[src/rtl/float_sub_seq.sv]
`default_nettype none
// ============================================================================
// Module   : float_sub_seq
// Purpose  : Iterative IEEE-754 single-precision subtractor, vres = v1 - v2.
//            Unpack -> align -> add/sub -> shift-loop normalise -> RNE round.
//            Denormal inputs flush to zero; results too small flush to zero.
// Ports    : clk    rising-edge clock
//            rst_n  asynchronous active-low reset
//            start  one-cycle request, v1/v2 sampled while idle
//            v1,v2  minuend / subtrahend
//            busy   operation in flight
//            done   one-cycle pulse, vres/flags valid
//            vres   result, held until the next accepted start
//            flags  {invalid, overflow, underflow, inexact}
// Revision : 1.0 - initial release
// ============================================================================
module float_sub_seq #(
    parameter int EXP_W    = 8,
    parameter int MAN_W    = 23,
    parameter int MAX_NORM = 26
) (
    input  logic               clk,
    input  logic               rst_n,
    input  logic               start,
    input  logic [EXP_W+MAN_W:0] v1,
    input  logic [EXP_W+MAN_W:0] v2,
    output logic               busy,
    output logic               done,
    output logic [EXP_W+MAN_W:0] vres,
    output logic [3:0]         flags
);

    localparam int c_w     = 1 + EXP_W + MAN_W;   // word width
    localparam int c_m     = MAN_W + 4;           // hidden + fraction + G/R/S
    localparam int c_sh_w  = $clog2(c_m + 1);
    localparam int c_cnt_w = $clog2(MAX_NORM + 1);
    localparam logic [EXP_W:0]   c_emax = {1'b0, {EXP_W{1'b1}}};
    localparam logic [c_w-1:0]   c_qnan = {1'b0, {EXP_W{1'b1}}, 1'b1, {(MAN_W-1){1'b0}}};

    typedef enum logic [2:0] {
        S_IDLE   = 3'd0,
        S_UNPACK = 3'd1,
        S_ALIGN  = 3'd2,
        S_ADDSUB = 3'd3,
        S_NORM   = 3'd4,
        S_ROUND  = 3'd5,
        S_DONE   = 3'd6
    } state_t;

    state_t               r_state, w_next;
    logic [c_w-1:0]       r_op1, r_op2;       // r_op2 carries the inverted sign
    logic [EXP_W-1:0]     r_ea, r_eb;
    logic [c_m-1:0]       r_ma, r_mb;
    logic [EXP_W:0]       r_e;                // extra bit catches exponent overflow
    logic [c_m:0]         r_m;                // bit c_m is the adder carry-out
    logic                 r_sign, r_sub;
    logic [c_cnt_w-1:0]   r_cnt;
    logic [c_w-1:0]       r_vres;
    logic [3:0]           r_flags;

    // ------------------------------------------------------------------ unpack
    logic [EXP_W-1:0] w_e1, w_e2;
    logic [MAN_W-1:0] w_f1, w_f2;
    logic             w_s1, w_s2;
    logic             w_nan1, w_nan2, w_inf1, w_inf2, w_zero1, w_zero2, w_special;
    logic [c_w-1:0]   w_spec_res;
    logic [3:0]       w_spec_flg;

    assign w_s1 = r_op1[c_w-1];
    assign w_s2 = r_op2[c_w-1];
    assign w_e1 = r_op1[c_w-2:MAN_W];
    assign w_e2 = r_op2[c_w-2:MAN_W];
    assign w_f1 = r_op1[MAN_W-1:0];
    assign w_f2 = r_op2[MAN_W-1:0];

    assign w_nan1  = (&w_e1) &  (|w_f1);
    assign w_nan2  = (&w_e2) &  (|w_f2);
    assign w_inf1  = (&w_e1) & ~(|w_f1);
    assign w_inf2  = (&w_e2) & ~(|w_f2);
    // exponent 0 covers both true zero and denormals, which are flushed
    assign w_zero1 = ~(|w_e1);
    assign w_zero2 = ~(|w_e2);
    assign w_special = w_nan1 | w_nan2 | w_inf1 | w_inf2 | (w_zero1 & w_zero2);

    always_comb begin
        w_spec_res = '0;
        w_spec_flg = 4'b0000;
        if (w_nan1 | w_nan2 | (w_inf1 & w_inf2 & (w_s1 ^ w_s2))) begin
            w_spec_res = c_qnan;
            w_spec_flg = 4'b1000;
        end else if (w_inf1) begin
            w_spec_res = {w_s1, {EXP_W{1'b1}}, {MAN_W{1'b0}}};
        end else if (w_inf2) begin
            w_spec_res = {w_s2, {EXP_W{1'b1}}, {MAN_W{1'b0}}};
        end else begin
            // both zero: negative only for (-0) - (+0)
            w_spec_res = {w_s1 & w_s2, {(c_w-1){1'b0}}};
        end
    end

    // ------------------------------------------------------------------- align
    logic             w_a_ge;
    logic [EXP_W-1:0] w_big_e, w_sml_e, w_diff;
    logic [c_m-1:0]   w_big_m, w_sml_m, w_mask, w_aligned;
    logic [c_sh_w-1:0] w_sh;
    logic             w_lost;

    assign w_a_ge  = {r_ea, r_ma} >= {r_eb, r_mb};
    assign w_big_e = w_a_ge ? r_ea : r_eb;
    assign w_sml_e = w_a_ge ? r_eb : r_ea;
    assign w_big_m = w_a_ge ? r_ma : r_mb;
    assign w_sml_m = w_a_ge ? r_mb : r_ma;
    assign w_diff  = w_big_e - w_sml_e;
    assign w_sh    = (w_diff > EXP_W'(c_m)) ? c_sh_w'(c_m) : w_diff[c_sh_w-1:0];
    assign w_mask  = ~({c_m{1'b1}} << w_sh);
    assign w_lost  = |(w_sml_m & w_mask);
    assign w_aligned = (w_sml_m >> w_sh) | {{(c_m-1){1'b0}}, w_lost};

    // ------------------------------------------------------------------ addsub
    logic [c_m:0] w_sum;
    assign w_sum = r_sub ? ({1'b0, r_ma} - {1'b0, r_mb})
                         : ({1'b0, r_ma} + {1'b0, r_mb});

    // -------------------------------------------------------------------- norm
    logic               w_carry, w_uflow, w_norm_done;
    logic [EXP_W:0]     w_e_dec;
    logic [c_cnt_w-1:0] w_cnt_nx;

    assign w_carry     = r_m[c_m];
    assign w_e_dec     = r_e - 1'b1;
    assign w_cnt_nx    = r_cnt + 1'b1;
    assign w_uflow     = ~w_carry & (w_e_dec == '0);
    // look one bit ahead so the shift that sets the MSB also leaves the loop
    assign w_norm_done = w_carry | r_m[c_m-2] | (w_cnt_nx >= c_cnt_w'(MAX_NORM));

    // ------------------------------------------------------------------- round
    logic               w_g, w_r, w_st, w_up, w_inex, w_rcarry, w_ovf;
    logic [MAN_W+1:0]   w_rnd;
    logic [EXP_W:0]     w_e_fin;
    logic [MAN_W-1:0]   w_frac;

    assign w_g      = r_m[2];
    assign w_r      = r_m[1];
    assign w_st     = r_m[0];
    assign w_inex   = w_g | w_r | w_st;
    assign w_up     = w_g & (w_r | w_st | r_m[3]);
    assign w_rnd    = {1'b0, r_m[c_m-1:3]} + {{(MAN_W+1){1'b0}}, w_up};
    assign w_rcarry = w_rnd[MAN_W+1];
    assign w_e_fin  = r_e + {{EXP_W{1'b0}}, w_rcarry};
    assign w_ovf    = w_e_fin >= c_emax;
    assign w_frac   = w_rcarry ? w_rnd[MAN_W:1] : w_rnd[MAN_W-1:0];

    // --------------------------------------------------------------------- fsm
    always_ff @(posedge clk or negedge rst_n) begin
        if (!rst_n) r_state <= S_IDLE;
        else        r_state <= w_next;
    end

    always_comb begin
        w_next = r_state;
        case (r_state)
            S_IDLE:   if (start) w_next = S_UNPACK;
            S_UNPACK: w_next = w_special ? S_DONE : S_ALIGN;
            S_ALIGN:  w_next = S_ADDSUB;
            S_ADDSUB: begin
                if (w_sum == '0)                         w_next = S_DONE;
                else if (w_sum[c_m] | ~w_sum[c_m-1])     w_next = S_NORM;
                else                                     w_next = S_ROUND;
            end
            S_NORM: begin
                if (w_uflow)          w_next = S_DONE;
                else if (w_norm_done) w_next = S_ROUND;
                else                  w_next = S_NORM;
            end
            S_ROUND:  w_next = S_DONE;
            S_DONE:   w_next = S_IDLE;
            default:  w_next = S_IDLE;
        endcase
    end

    // ---------------------------------------------------------------- datapath
    always_ff @(posedge clk or negedge rst_n) begin
        if (!rst_n) begin
            r_op1   <= '0;
            r_op2   <= '0;
            r_ea    <= '0;
            r_eb    <= '0;
            r_ma    <= '0;
            r_mb    <= '0;
            r_e     <= '0;
            r_m     <= '0;
            r_sign  <= 1'b0;
            r_sub   <= 1'b0;
            r_cnt   <= '0;
            r_vres  <= '0;
            r_flags <= 4'b0000;
        end else begin
            case (r_state)
                S_IDLE: begin
                    if (start) begin
                        r_op1 <= v1;
                        r_op2 <= {~v2[c_w-1], v2[c_w-2:0]};
                        r_cnt <= '0;
                    end
                end
                S_UNPACK: begin
                    if (w_special) begin
                        r_vres  <= w_spec_res;
                        r_flags <= w_spec_flg;
                    end
                    r_ea <= w_zero1 ? '0 : w_e1;
                    r_eb <= w_zero2 ? '0 : w_e2;
                    r_ma <= w_zero1 ? '0 : {1'b1, w_f1, 3'b000};
                    r_mb <= w_zero2 ? '0 : {1'b1, w_f2, 3'b000};
                end
                S_ALIGN: begin
                    r_e    <= {1'b0, w_big_e};
                    r_ma   <= w_big_m;
                    r_mb   <= w_aligned;
                    r_sign <= w_a_ge ? w_s1 : w_s2;
                    r_sub  <= w_s1 ^ w_s2;
                end
                S_ADDSUB: begin
                    r_m <= w_sum;
                    if (w_sum == '0) begin
                        r_vres  <= '0;
                        r_flags <= 4'b0000;
                    end
                end
                S_NORM: begin
                    if (w_carry) begin
                        // fold the dropped bit into sticky
                        r_m <= {1'b0, r_m[c_m:2], r_m[1] | r_m[0]};
                        r_e <= r_e + 1'b1;
                    end else if (w_uflow) begin
                        r_vres  <= {r_sign, {(c_w-1){1'b0}}};
                        r_flags <= 4'b0010;
                    end else begin
                        r_m   <= {r_m[c_m-1:0], 1'b0};
                        r_e   <= w_e_dec;
                        r_cnt <= w_cnt_nx;
                    end
                end
                S_ROUND: begin
                    if (w_ovf) begin
                        r_vres  <= {r_sign, {EXP_W{1'b1}}, {MAN_W{1'b0}}};
                        r_flags <= 4'b0101;
                    end else begin
                        r_vres  <= {r_sign, w_e_fin[EXP_W-1:0], w_frac};
                        r_flags <= {3'b000, w_inex};
                    end
                end
                default: ;
            endcase
        end
    end

    assign busy  = (r_state != S_IDLE) && (r_state != S_DONE);
    assign done  = (r_state == S_DONE);
    assign vres  = r_vres;
    assign flags = r_flags;

endmodule
`default_nettype wire
[config.mk]
export PLATFORM = asap7
export DESIGN_NAME = float_sub_seq
export DESIGN_NICKNAME = d
export VERILOG_FILES = /design/src/rtl/float_sub_seq.sv
export SDC_FILE = /design/constraint.sdc
export NUM_CORES = 1
export LEC_CHECK = 0
export BUFFER_PORTS_ARGS = -buffer_cell BUFx2_ASAP7_75t_R
export CAP_MARGIN = 20
export CORE_MARGIN = 1.5
export CORE_UTILIZATION = 60
export CORNER = TC
export DETAILED_ROUTE_END_ITERATION = 8
export MAX_ROUTING_LAYER = M5
export PLACE_DENSITY = 0.82
export SETUP_SLACK_MARGIN = 40.0
export SYNTH_ARGS = -nofsm -noshare
export SYNTH_HDL_FRONTEND = slang
export SYNTH_SLANG_ARGS = --single-unit
[constraint.sdc]
# times in ps, capacitances in fF
create_clock -name clk -period 1120 [get_ports clk]
set_input_delay 112 -clock clk [delete_from_list [all_inputs] [get_ports clk]]
set_output_delay 112 -clock clk [all_outputs]
set_load 5 [all_outputs]
[asap7_excerpts/config.mk]
# Some lines of asap7/config.mk
# The design's config.mk overrides what is set with ?=.
export DONT_USE_CELLS          = *x1p*_ASAP7* *xp*_ASAP7*
export DONT_USE_CELLS          += SDF* ICG*
export IO_PLACER_H             ?= M4
export IO_PLACER_V             ?= M5
export PLACE_DENSITY ?= 0.60
export MIN_ROUTING_LAYER       ?= M2
export MIN_CLK_ROUTING_LAYER   ?= M4
export MAX_ROUTING_LAYER       ?= M7
[asap7_excerpts/tech.lef]
# Some lines of asap7/lef/asap7_tech_1x_201209.lef
LAYER M1
  TYPE ROUTING ;
  DIRECTION VERTICAL ;
  PITCH 0.036 ;
  WIDTH 0.018 ;
END M1
LAYER M2
  TYPE ROUTING ;
  DIRECTION HORIZONTAL ;
  WIDTH 0.018 ;
  PITCH 0.045 0.036 ;
END M2
LAYER M3
  TYPE ROUTING ;
  DIRECTION VERTICAL ;
  PITCH 0.036 ;
  WIDTH 0.018 ;
END M3
LAYER M4
  TYPE ROUTING ;
  DIRECTION HORIZONTAL ;
  PITCH 0.048 ;
  WIDTH 0.024 ;
END M4
LAYER M5
  TYPE ROUTING ;
  DIRECTION VERTICAL ;
  PITCH 0.048 ;
  WIDTH 0.024 ;
END M5
LAYER M6
  TYPE ROUTING ;
  DIRECTION HORIZONTAL ;
  PITCH 0.064 ;
  WIDTH 0.032 ;
END M6
LAYER M7
  TYPE ROUTING ;
  DIRECTION VERTICAL ;
  PITCH 0.064 ;
  WIDTH 0.032 ;
  TYPE ROUTING ;
  DIRECTION VERTICAL ;
END M7
# Some lines of asap7/lef/asap7sc7p5t_28_R_1x_220121a.lef
SITE asap7sc7p5t
  CLASS CORE ;
  SIZE 0.054 BY 0.270 ;
END asap7sc7p5t
[asap7_excerpts/setRC.tcl]
# Some lines of asap7/setRC.tcl
# Resistance in kohm and capacitance in fF, per um of wire. Final timing uses extracted values instead.
set_layer_rc -layer M2 -resistance 4.62311E-02 -capacitance 1.84542E-01
set_layer_rc -layer M3 -resistance 3.63251E-02 -capacitance 1.53955E-01
set_layer_rc -layer M4 -resistance 2.03083E-02 -capacitance 1.89434E-01
set_layer_rc -layer M5 -resistance 1.93005E-02 -capacitance 1.71593E-01
set_layer_rc -layer M6 -resistance 1.18619E-02 -capacitance 1.76146E-01
set_layer_rc -layer M7 -resistance 1.25311E-02 -capacitance 1.47030E-01
set_wire_rc -signal -resistance 3.23151E-02 -capacitance 1.73323E-01
set_wire_rc -clock -resistance 5.13971E-02 -capacitance 1.44549E-01
[asap7_excerpts/cells.lib]
/* Parts of the Liberty data used for synthesis and timing (excerpt, values as in the source). It
   holds, for a selection of cell families, the type with the most total area after synthesis. Some
   cells of the worst setup path after synthesis are included. Some of that path's arcs have their
   delay table, with only the index points near the path's slews and loads. Where several tables fit
   an arc's edges, the slowest sets its delay; tables that set no delay on this path are left out.
   All files have the units and conditions of the first. Other cells, attributes and tables are
   omitted. */
/* asap7/lib/NLDM/asap7sc7p5t_AO_RVT_TT_nldm_211120.lib.gz */
library (asap7sc7p5t_AO_RVT_TT_nldm_211120) {
  delay_model : table_lookup;
  capacitive_load_unit (1,ff);
  leakage_power_unit : "1pW";
  time_unit : "1ps";
  voltage_unit : "1V";
  nom_temperature : 25;
  nom_voltage : 0.7;
  operating_conditions (PVT_0P7V_25C) {
    process : 1;
    temperature : 25;
    voltage : 0.7;
  }
  lu_table_template (delay_template_7x7_x1) {
    variable_1 : input_net_transition;
    variable_2 : total_output_net_capacitance;
  }
  cell (AO21x1_ASAP7_75t_R) {
    area : 0.08748;
    leakage_power () {
      value : 121.333;
    }
    pin (Y) {
      direction : output;
      function : "(A1 * A2) + (B)";
    }
    pin (A1) {
      direction : input;
      capacitance : 0.556025;
    }
    pin (A2) {
      direction : input;
      capacitance : 0.57002;
    }
    pin (B) {
      direction : input;
      capacitance : 0.570737;
    }
  }
  cell (AO31x2_ASAP7_75t_R) {
    area : 0.23328;
    pin (Y) {
      direction : output;
      function : "(A1 * A2 * A3) + (B)";
      timing () {
        related_pin : "A2";
        timing_sense : positive_unate;
        timing_type : combinational;
        cell_fall (delay_template_7x7_x1) {
          index_1 ("10, 20");
          index_2 ("1.44, 2.88, 5.76");
          values ( \
            "20.5627, 23.6181, 28.8568", \
            "23.1091, 26.1493, 31.396" \
          );
        }
      }
    }
    pin (A1) {
      direction : input;
      capacitance : 1.10756;
    }
    pin (A2) {
      direction : input;
      capacitance : 1.03094;
    }
    pin (A3) {
      direction : input;
      capacitance : 1.02065;
    }
    pin (B) {
      direction : input;
      capacitance : 0.911775;
    }
  }
}
/* asap7/lib/NLDM/asap7sc7p5t_INVBUF_RVT_TT_nldm_220122.lib.gz */
library (asap7sc7p5t_INVBUF_RVT_TT_nldm_211120) {
  lu_table_template (delay_template_7x7_x1) {
    variable_1 : input_net_transition;
    variable_2 : total_output_net_capacitance;
  }
  cell (BUFx2_ASAP7_75t_R) {
    area : 0.0729;
    leakage_power () {
      value : 136.426;
    }
    pin (Y) {
      direction : output;
      function : "A";
      timing () {
        related_pin : "A";
        timing_sense : positive_unate;
        timing_type : combinational;
        cell_fall (delay_template_7x7_x1) {
          index_1 ("10, 20");
          index_2 ("2.88, 5.76, 11.52");
          values ( \
            "23.2247, 28.4881, 38.1668", \
            "26.8191, 32.0155, 41.7962" \
          );
        }
      }
    }
    pin (A) {
      direction : input;
      capacitance : 0.534279;
    }
  }
}
/* asap7/lib/NLDM/asap7sc7p5t_SEQ_RVT_TT_nldm_220123.lib */
library (asap7sc7p5t_SEQ_RVT_TT_nldm_220123) {
  cell (DFFASRHQNx1_ASAP7_75t_R) {
    area : 0.37908;
    leakage_power () {
      value : 288.555;
    }
    pin (QN) {
      direction : output;
      function : "IQN";
    }
    pin (CLK) {
      direction : input;
      capacitance : 0.462899;
    }
    pin (D) {
      direction : input;
      capacitance : 0.561679;
    }
    pin (RESETN) {
      direction : input;
      capacitance : 0.73979;
    }
    pin (SETN) {
      direction : input;
      capacitance : 1.07945;
    }
    ff (IQN,IQNN) {
      clear : "!SETN";
      clocked_on : "CLK";
      next_state : "!D";
      preset : "!RESETN";
    }
  }
}
/* asap7/lib/NLDM/asap7sc7p5t_SIMPLE_RVT_TT_nldm_211120.lib.gz */
library (asap7sc7p5t_SIMPLE_RVT_TT_nldm_211120) {
  lu_table_template (delay_template_7x7_x1) {
    variable_1 : input_net_transition;
    variable_2 : total_output_net_capacitance;
  }
  cell (AND5x1_ASAP7_75t_R) {
    area : 0.11664;
    pin (Y) {
      direction : output;
      function : "(A * B * C * D * E)";
      timing () {
        related_pin : "E";
        timing_sense : positive_unate;
        timing_type : combinational;
        cell_rise (delay_template_7x7_x1) {
          index_1 ("10, 20, 40");
          index_2 ("5.76, 11.52, 23.04");
          values ( \
            "61.6169, 85.1596, 130.832", \
            "63.2084, 86.7433, 132.407", \
            "65.7611, 89.3145, 134.986" \
          );
        }
      }
    }
    pin (A) {
      direction : input;
      capacitance : 0.515454;
    }
    pin (B) {
      direction : input;
      capacitance : 0.467662;
    }
    pin (C) {
      direction : input;
      capacitance : 0.466734;
    }
    pin (D) {
      direction : input;
      capacitance : 0.468173;
    }
    pin (E) {
      direction : input;
      capacitance : 0.505024;
    }
  }
  cell (NAND2x1_ASAP7_75t_R) {
    area : 0.08748;
    pin (Y) {
      direction : output;
      function : "(!A) + (!B)";
      timing () {
        related_pin : "B";
        timing_sense : negative_unate;
        timing_type : combinational;
        cell_fall (delay_template_7x7_x1) {
          index_1 ("5, 10, 20, 40");
          index_2 ("0.72, 1.44");
          values ( \
            "6.5223, 8.65977", \
            "8.14373, 10.2745", \
            "10.2158, 13.1088", \
            "12.9037, 16.8992" \
          );
        }
      }
    }
    pin (A) {
      direction : input;
      capacitance : 0.990183;
    }
    pin (B) {
      direction : input;
      capacitance : 0.990331;
    }
  }
  cell (NOR3x1_ASAP7_75t_R) {
    area : 0.16038;
    pin (Y) {
      direction : output;
      function : "(!A * !B * !C)";
      timing () {
        related_pin : "B";
        timing_sense : negative_unate;
        timing_type : combinational;
        cell_rise (delay_template_7x7_x1) {
          index_1 ("5, 10, 20, 40");
          index_2 ("0.72, 1.44");
          values ( \
            "11.2875, 14.1838", \
            "12.7864, 15.692", \
            "15.1788, 18.3247", \
            "18.3293, 22.1281" \
          );
        }
      }
    }
    pin (A) {
      direction : input;
      capacitance : 1.31584;
    }
    pin (B) {
      direction : input;
      capacitance : 1.27821;
    }
    pin (C) {
      direction : input;
      capacitance : 1.2352;
    }
  }
  cell (OR4x1_ASAP7_75t_R) {
    area : 0.10206;
    pin (Y) {
      direction : output;
      function : "(A) + (B) + (C) + (D)";
      timing () {
        related_pin : "D";
        timing_sense : positive_unate;
        timing_type : combinational;
        cell_fall (delay_template_7x7_x1) {
          index_1 ("10, 20");
          index_2 ("0.72, 1.44");
          values ( \
            "37.6846, 41.7428", \
            "39.549, 43.6281" \
          );
        }
      }
    }
    pin (A) {
      direction : input;
      capacitance : 0.596175;
    }
    pin (B) {
      direction : input;
      capacitance : 0.551855;
    }
    pin (C) {
      direction : input;
      capacitance : 0.547777;
    }
    pin (D) {
      direction : input;
      capacitance : 0.567232;
    }
  }
  cell (XNOR2x2_ASAP7_75t_R) {
    area : 0.16038;
    leakage_power () {
      value : 236.537;
    }
    pin (Y) {
      direction : output;
      function : "(A * B) + (!A * !B)";
      timing () {
        related_pin : "B";
        timing_sense : negative_unate;
        timing_type : combinational;
        when : "!A";
        cell_fall (delay_template_7x7_x1) {
          index_1 ("20, 40, 80");
          index_2 ("1.44, 2.88");
          values ( \
            "38.2382, 41.883", \
            "42.1618, 45.8018", \
            "47.7911, 51.4048" \
          );
        }
      }
    }
    pin (A) {
      direction : input;
      capacitance : 0.972655;
    }
    pin (B) {
      direction : input;
      capacitance : 0.940348;
    }
  }
}
Cells and area after synthesis, for the excerpt's cell types
- cells by type (library cell ; number ; area of all instances (um^2)):
    DFFASRHQNx1 ; 217 ; 82.260
    AO21x1 ; 192 ; 16.796
    XNOR2x2 ; 95 ; 15.236
    BUFx2 ; 158 ; 11.518
    NAND2x1 ; 123 ; 10.760
    AO31x2 ; 13 ; 3.033
    OR4x1 ; 25 ; 2.552
    AND5x1 ; 13 ; 1.516
    NOR3x1 ; 6 ; 0.962
    types not in the excerpt (39) ; 1264 ; 131.249
    all cells ; 2106 ; 275.883

Cell delays on the worst setup path before layout
No wires, ideal clock.
- path kind: register to register
- clock arrival at the launching flip-flop: 0.0 ps
- arcs (library cell ; pins ; edges ; slew at the input (ps) ; load (fF) ; cell delay (ps)):
    DFFASRHQNx1 ; CLK -> QN ; rise -> rise ; 0.0 ; 1.50 ; 55.1
    BUFx2 ; A -> Y ; rise -> rise ; 26.9 ; 7.05 ; 36.0
    AND5x1 ; E -> Y ; rise -> rise ; 34.6 ; 5.85 ; 65.4
    BUFx2 ; A -> Y ; rise -> rise ; 59.9 ; 6.91 ; 43.2
    XNOR2x2 ; B -> Y ; rise -> fall ; 34.8 ; 0.58 ; 39.0
    OA21x2 ; A2 -> Y ; fall -> fall ; 9.2 ; 0.55 ; 22.8
    OR3x1 ; C -> Y ; fall -> fall ; 8.6 ; 0.51 ; 27.7
    AO222x2 ; A2 -> Y ; fall -> fall ; 10.7 ; 1.50 ; 45.2
    AO31x2 ; A2 -> Y ; fall -> fall ; 16.0 ; 1.29 ; 21.8
    AOI211x1 ; A1 -> Y ; fall -> rise ; 8.8 ; 2.10 ; 22.3
    AOI21x1 ; B -> Y ; rise -> fall ; 36.0 ; 1.94 ; 18.6
    OA31x2 ; A1 -> Y ; fall -> fall ; 21.0 ; 0.48 ; 25.4
    [9 not listed] ; -- ; -- ; -- ; -- ; --
    OA211x2 ; C -> Y ; rise -> rise ; 56.3 ; 0.51 ; 32.8
    AND5x1 ; E -> Y ; rise -> rise ; 10.9 ; 0.99 ; 42.3
    NAND2x1 ; B -> Y ; rise -> fall ; 19.0 ; 0.47 ; 9.0
    OR5x1 ; D -> Y ; fall -> fall ; 9.9 ; 0.57 ; 44.8
    OR4x1 ; D -> Y ; fall -> fall ; 15.0 ; 1.28 ; 41.8
    NOR3x1 ; B -> Y ; fall -> rise ; 18.0 ; 0.47 ; 13.6
    AND5x1 ; D -> Y ; rise -> rise ; 13.8 ; 2.47 ; 48.5
    NAND3x1 ; B -> Y ; rise -> fall ; 31.4 ; 1.06 ; 14.5
    OA31x2 ; A3 -> Y ; fall -> fall ; 15.3 ; 1.60 ; 26.8
    BUFx2 ; A -> Y ; fall -> fall ; 13.9 ; 5.62 ; 29.6
    INVx1 ; A -> Y ; fall -> rise ; 23.2 ; 6.83 ; 37.8
    OA21x2 ; A2 -> Y ; rise -> rise ; 62.6 ; 0.56 ; 32.2
- arrival time: 1024.4 ps
- data required time: 1101.0 ps
- path slack: 76.5 ps

==> reports/results.ini <==
[routing]
detailedRoute.firstPassIterationCount=5
vias=22100
drtAntennaViolNets=0
drc=0
drt-vias-per-instance=8.93
drt_iter0_markers=750
post_drt_wl_per_cell_um=2.75
wl_mm=6.79

[setup_path]
cpMostUsedCell=AO31x2
crit_family=compound AO/OA/AOI/OAI gates
crit_type=flop to flop
crit_arrival_ps=1116
r2r-start=r_mb[2]$_DFFE_PN0P_
rrSetupSlack_ps=79
critPathSlowestCell=DFFASRHQNx1
cp-end-kind=flop
crit_fanout=22
cp.required_ps=1194
crit_start=r_mb[2]$_DFFE_PN0P_
worstSetupStartpointType=flop
cp.buffers_inverters=3
slowest_delay_ps=68

[sta]
setup_tns_ps=0
finalClockSkew_ps=11.2
rsz0062_at_grt=false
hold_viol_final=0
slew_headroom_pct=5.70
max_freq_mhz=960
max_slew.worst_pin.slew_ps=302
min_period_ps=1041
final_max_slew_viol_count=0
setup_violations=0
fin_crit_sh_pct=93.0

[synthesis]
synth-xor-area-share_pct=7.06
synth_top_cell_area_share_pct=29.8
synth_comb_area_leader=compound AO/OA/AOI/OAI gates
yosys-top-cells-count=DFFASRHQNx1 (217), AO21x1 (192), BUFx2 (158)
synth_top_area_cell=DFFASRHQNx1
ys_warn_count=1
syn-instance-count=2106
synth_most_common_cell=DFFASRHQNx1
synthSimpleGateAreaFrac_pct=23.2
synth_area_um2=276
yosysSeqAreaShare_pct=29.8
synth_compound_area_share_pct=32.0
ys_types=48
synth_ff_type=DFFASRHQNx1
async_reset_ff_share_pct=100
syn_area_per_cell_um2=0.131
synthAdderAreaFrac_pct=0.698
synth.area.top_cells=DFFASRHQNx1 (30%), AO21x1 (6.1%), XNOR2x2 (5.5%)
ys_ff_latch=217

[placement]
dp_hpwl_mm=5.15
port_buffers=104
place_congestion=0.723

[clock_network]
root_buffer=BUFx8
cts_made_buffers=15
cts.path.max_buffers=3
clk_pin_slew_ps=16
insertion_delay_ps=89
h-tree-depth=1
cts_sinks=217
cts_tree=done

[min_path]
min_path_type=input pin to asynchronous set/reset pin

[global_route]
grt_max_degree=118
overflow=0
grt_pass1_vias=18900
grt_usage_pct=17.2
grt_pass1_wl_mm=10.3

[floorplanning]
io_pins=105
row_count=78
die_w_um=24.4
start_util_pct=61.3
die_h_um=24.4
core_area_um2=450
dieArea_um2=597

[job]
drv_cap=0

[finish]
antenna_cells=0
multi_input_area_um2=174
nets=2378
seq_area_um2=82.3
fillers=2337
area_growth_pct=6.61
drive_above_1_share_pct=31.1

[outcome]
outcome=finished clean

==> per-stage QoR <==
step	utilization, %	cell area [µm²]	setup slack (ps)	std cells	hold WS [ps]
2_1_floorplan	-	285	76.5	2322	55.3
3_3_place_gp	63.8	287	58.7	2439	58.6
3_5_place_dp	63.9	288	43.2	2440	58.3
4_1_cts	65.2	293	49.7	2465	39.5
5_1_grt	65.3	294	47.8	2472	31.5
6_report	65.3	294	78.9	2472	29.4
==> registers in the layout, summed over array words and instances, names as in the netlist <==
name / count
r_ma: 27
r_sign: 1
r_cnt: 5
flags: 4
r_ea: 8
r_m: 28
r_eb: 8
r_sub: 1
r_e: 9
r_state: 3
r_op1: 32
r_op2: 32
vres: 32
r_mb: 27
==> logic make-up (layout without fill, tap and decap cells) <==
| group | after synthesis | after routing |
|---|---|---|
| simple gates | 695 | 695 |
| compound gates | 733 | 733 |
| buf+inv | 326 | 320 |
| fa+ha+maj | 13 | 13 |
| other cells | 1 | 217 |
| xor+xnor | 121 | 121 |
| flops | 217 | 217 |
==> worst reg2reg max path: cells and delay by family (launching register included) <==
| kind | cells | stage delay, ps |
|---|---|---|
| AND/OR/NAND/NOR | 10 | 308 |
| AO/OA/AOI/OAI | 13 | 410 |
| XOR/XNOR | 1 | 43 |
| flip-flops | 1 | 68 |
| adder cells (fa/ha/maj) | 3 | 95 |
| buffers and inverters | 3 | 104 |
==> what timing repair did <==
item                       4_1_cts  5_1_grt
gates resized for setup          1        1
pin swaps                        0        1
setup endpoints to repair        7       30
hold buffers                     0        0
setup buffers                    0        7
==> layer usage <==
| metal | wire length, µm | track usage, % |
|---|---|---|
| M2 | 2230 | 30.9 |
| M3 | 3360 | 27.1 |
| M4 | 991 | 3.74 |
| M5 | 207 | 2.45 |
| M6 | 0 | - |
| M7 | 0 | - |
==> path summary, 6_finish.rpt <==
kind | endpoint | cells past startpoint
worst max register to register | vres[2]$_DFFE_PN0P_ | 30
worst min-delay path | vres[28]$_DFFE_PN0P_ | 1
worst min register to register | flags[0]$_DFFE_PN0P_ | 1
min in group clk | r_op1[6]$_DFFE_PN0P_ | 2
max in group asynchronous | r_ma[6]$_DFFE_PN0P_ | 2
worst max-delay path | vres[2]$_DFFE_PN0P_ | 30
==> layout make-up <==
cell class | instances | share of cell area (%)
multi-input cells | 1562 | 59.1
flip-flops and latches | 217 | 28.0
repair buffers | 147 | 3.98
tie cells | 217 | 3.23
inverters | 148 | 2.21
clock buffers | 17 | 1.61
well taps | 156 | 1.55
clock inverters | 8 | 0.392
==> cell usage in the layout, fill, tap and decap left out, types with 13 or more instances in the layout <==
cell	count
AOI21x1	74
OA222x2	27
OA211x2	82
XNOR2x2	95
AO221x1	46
NAND2x1	123
AND2x2	93
AO21x1	192
AOI22x1	18
BUFx3	39
OAI22x1	16
BUFx2	103
TIEHIx1	217
AND4x1	59
AO32x1	42
OAI21x1	47
AO31x2	13
XOR2x2	22
AND5x1	13
OR4x1	25
OR2x2	53
OR3x1	116
OA31x2	13
DFFASRHQNx1	217
NOR2x1	103
OA21x2	105
INVx1	146
AND3x1	82
Power is left out: the tool's default activity adds up to more than one toggle a clock period on the data nets, which glitch-free logic cannot reach.
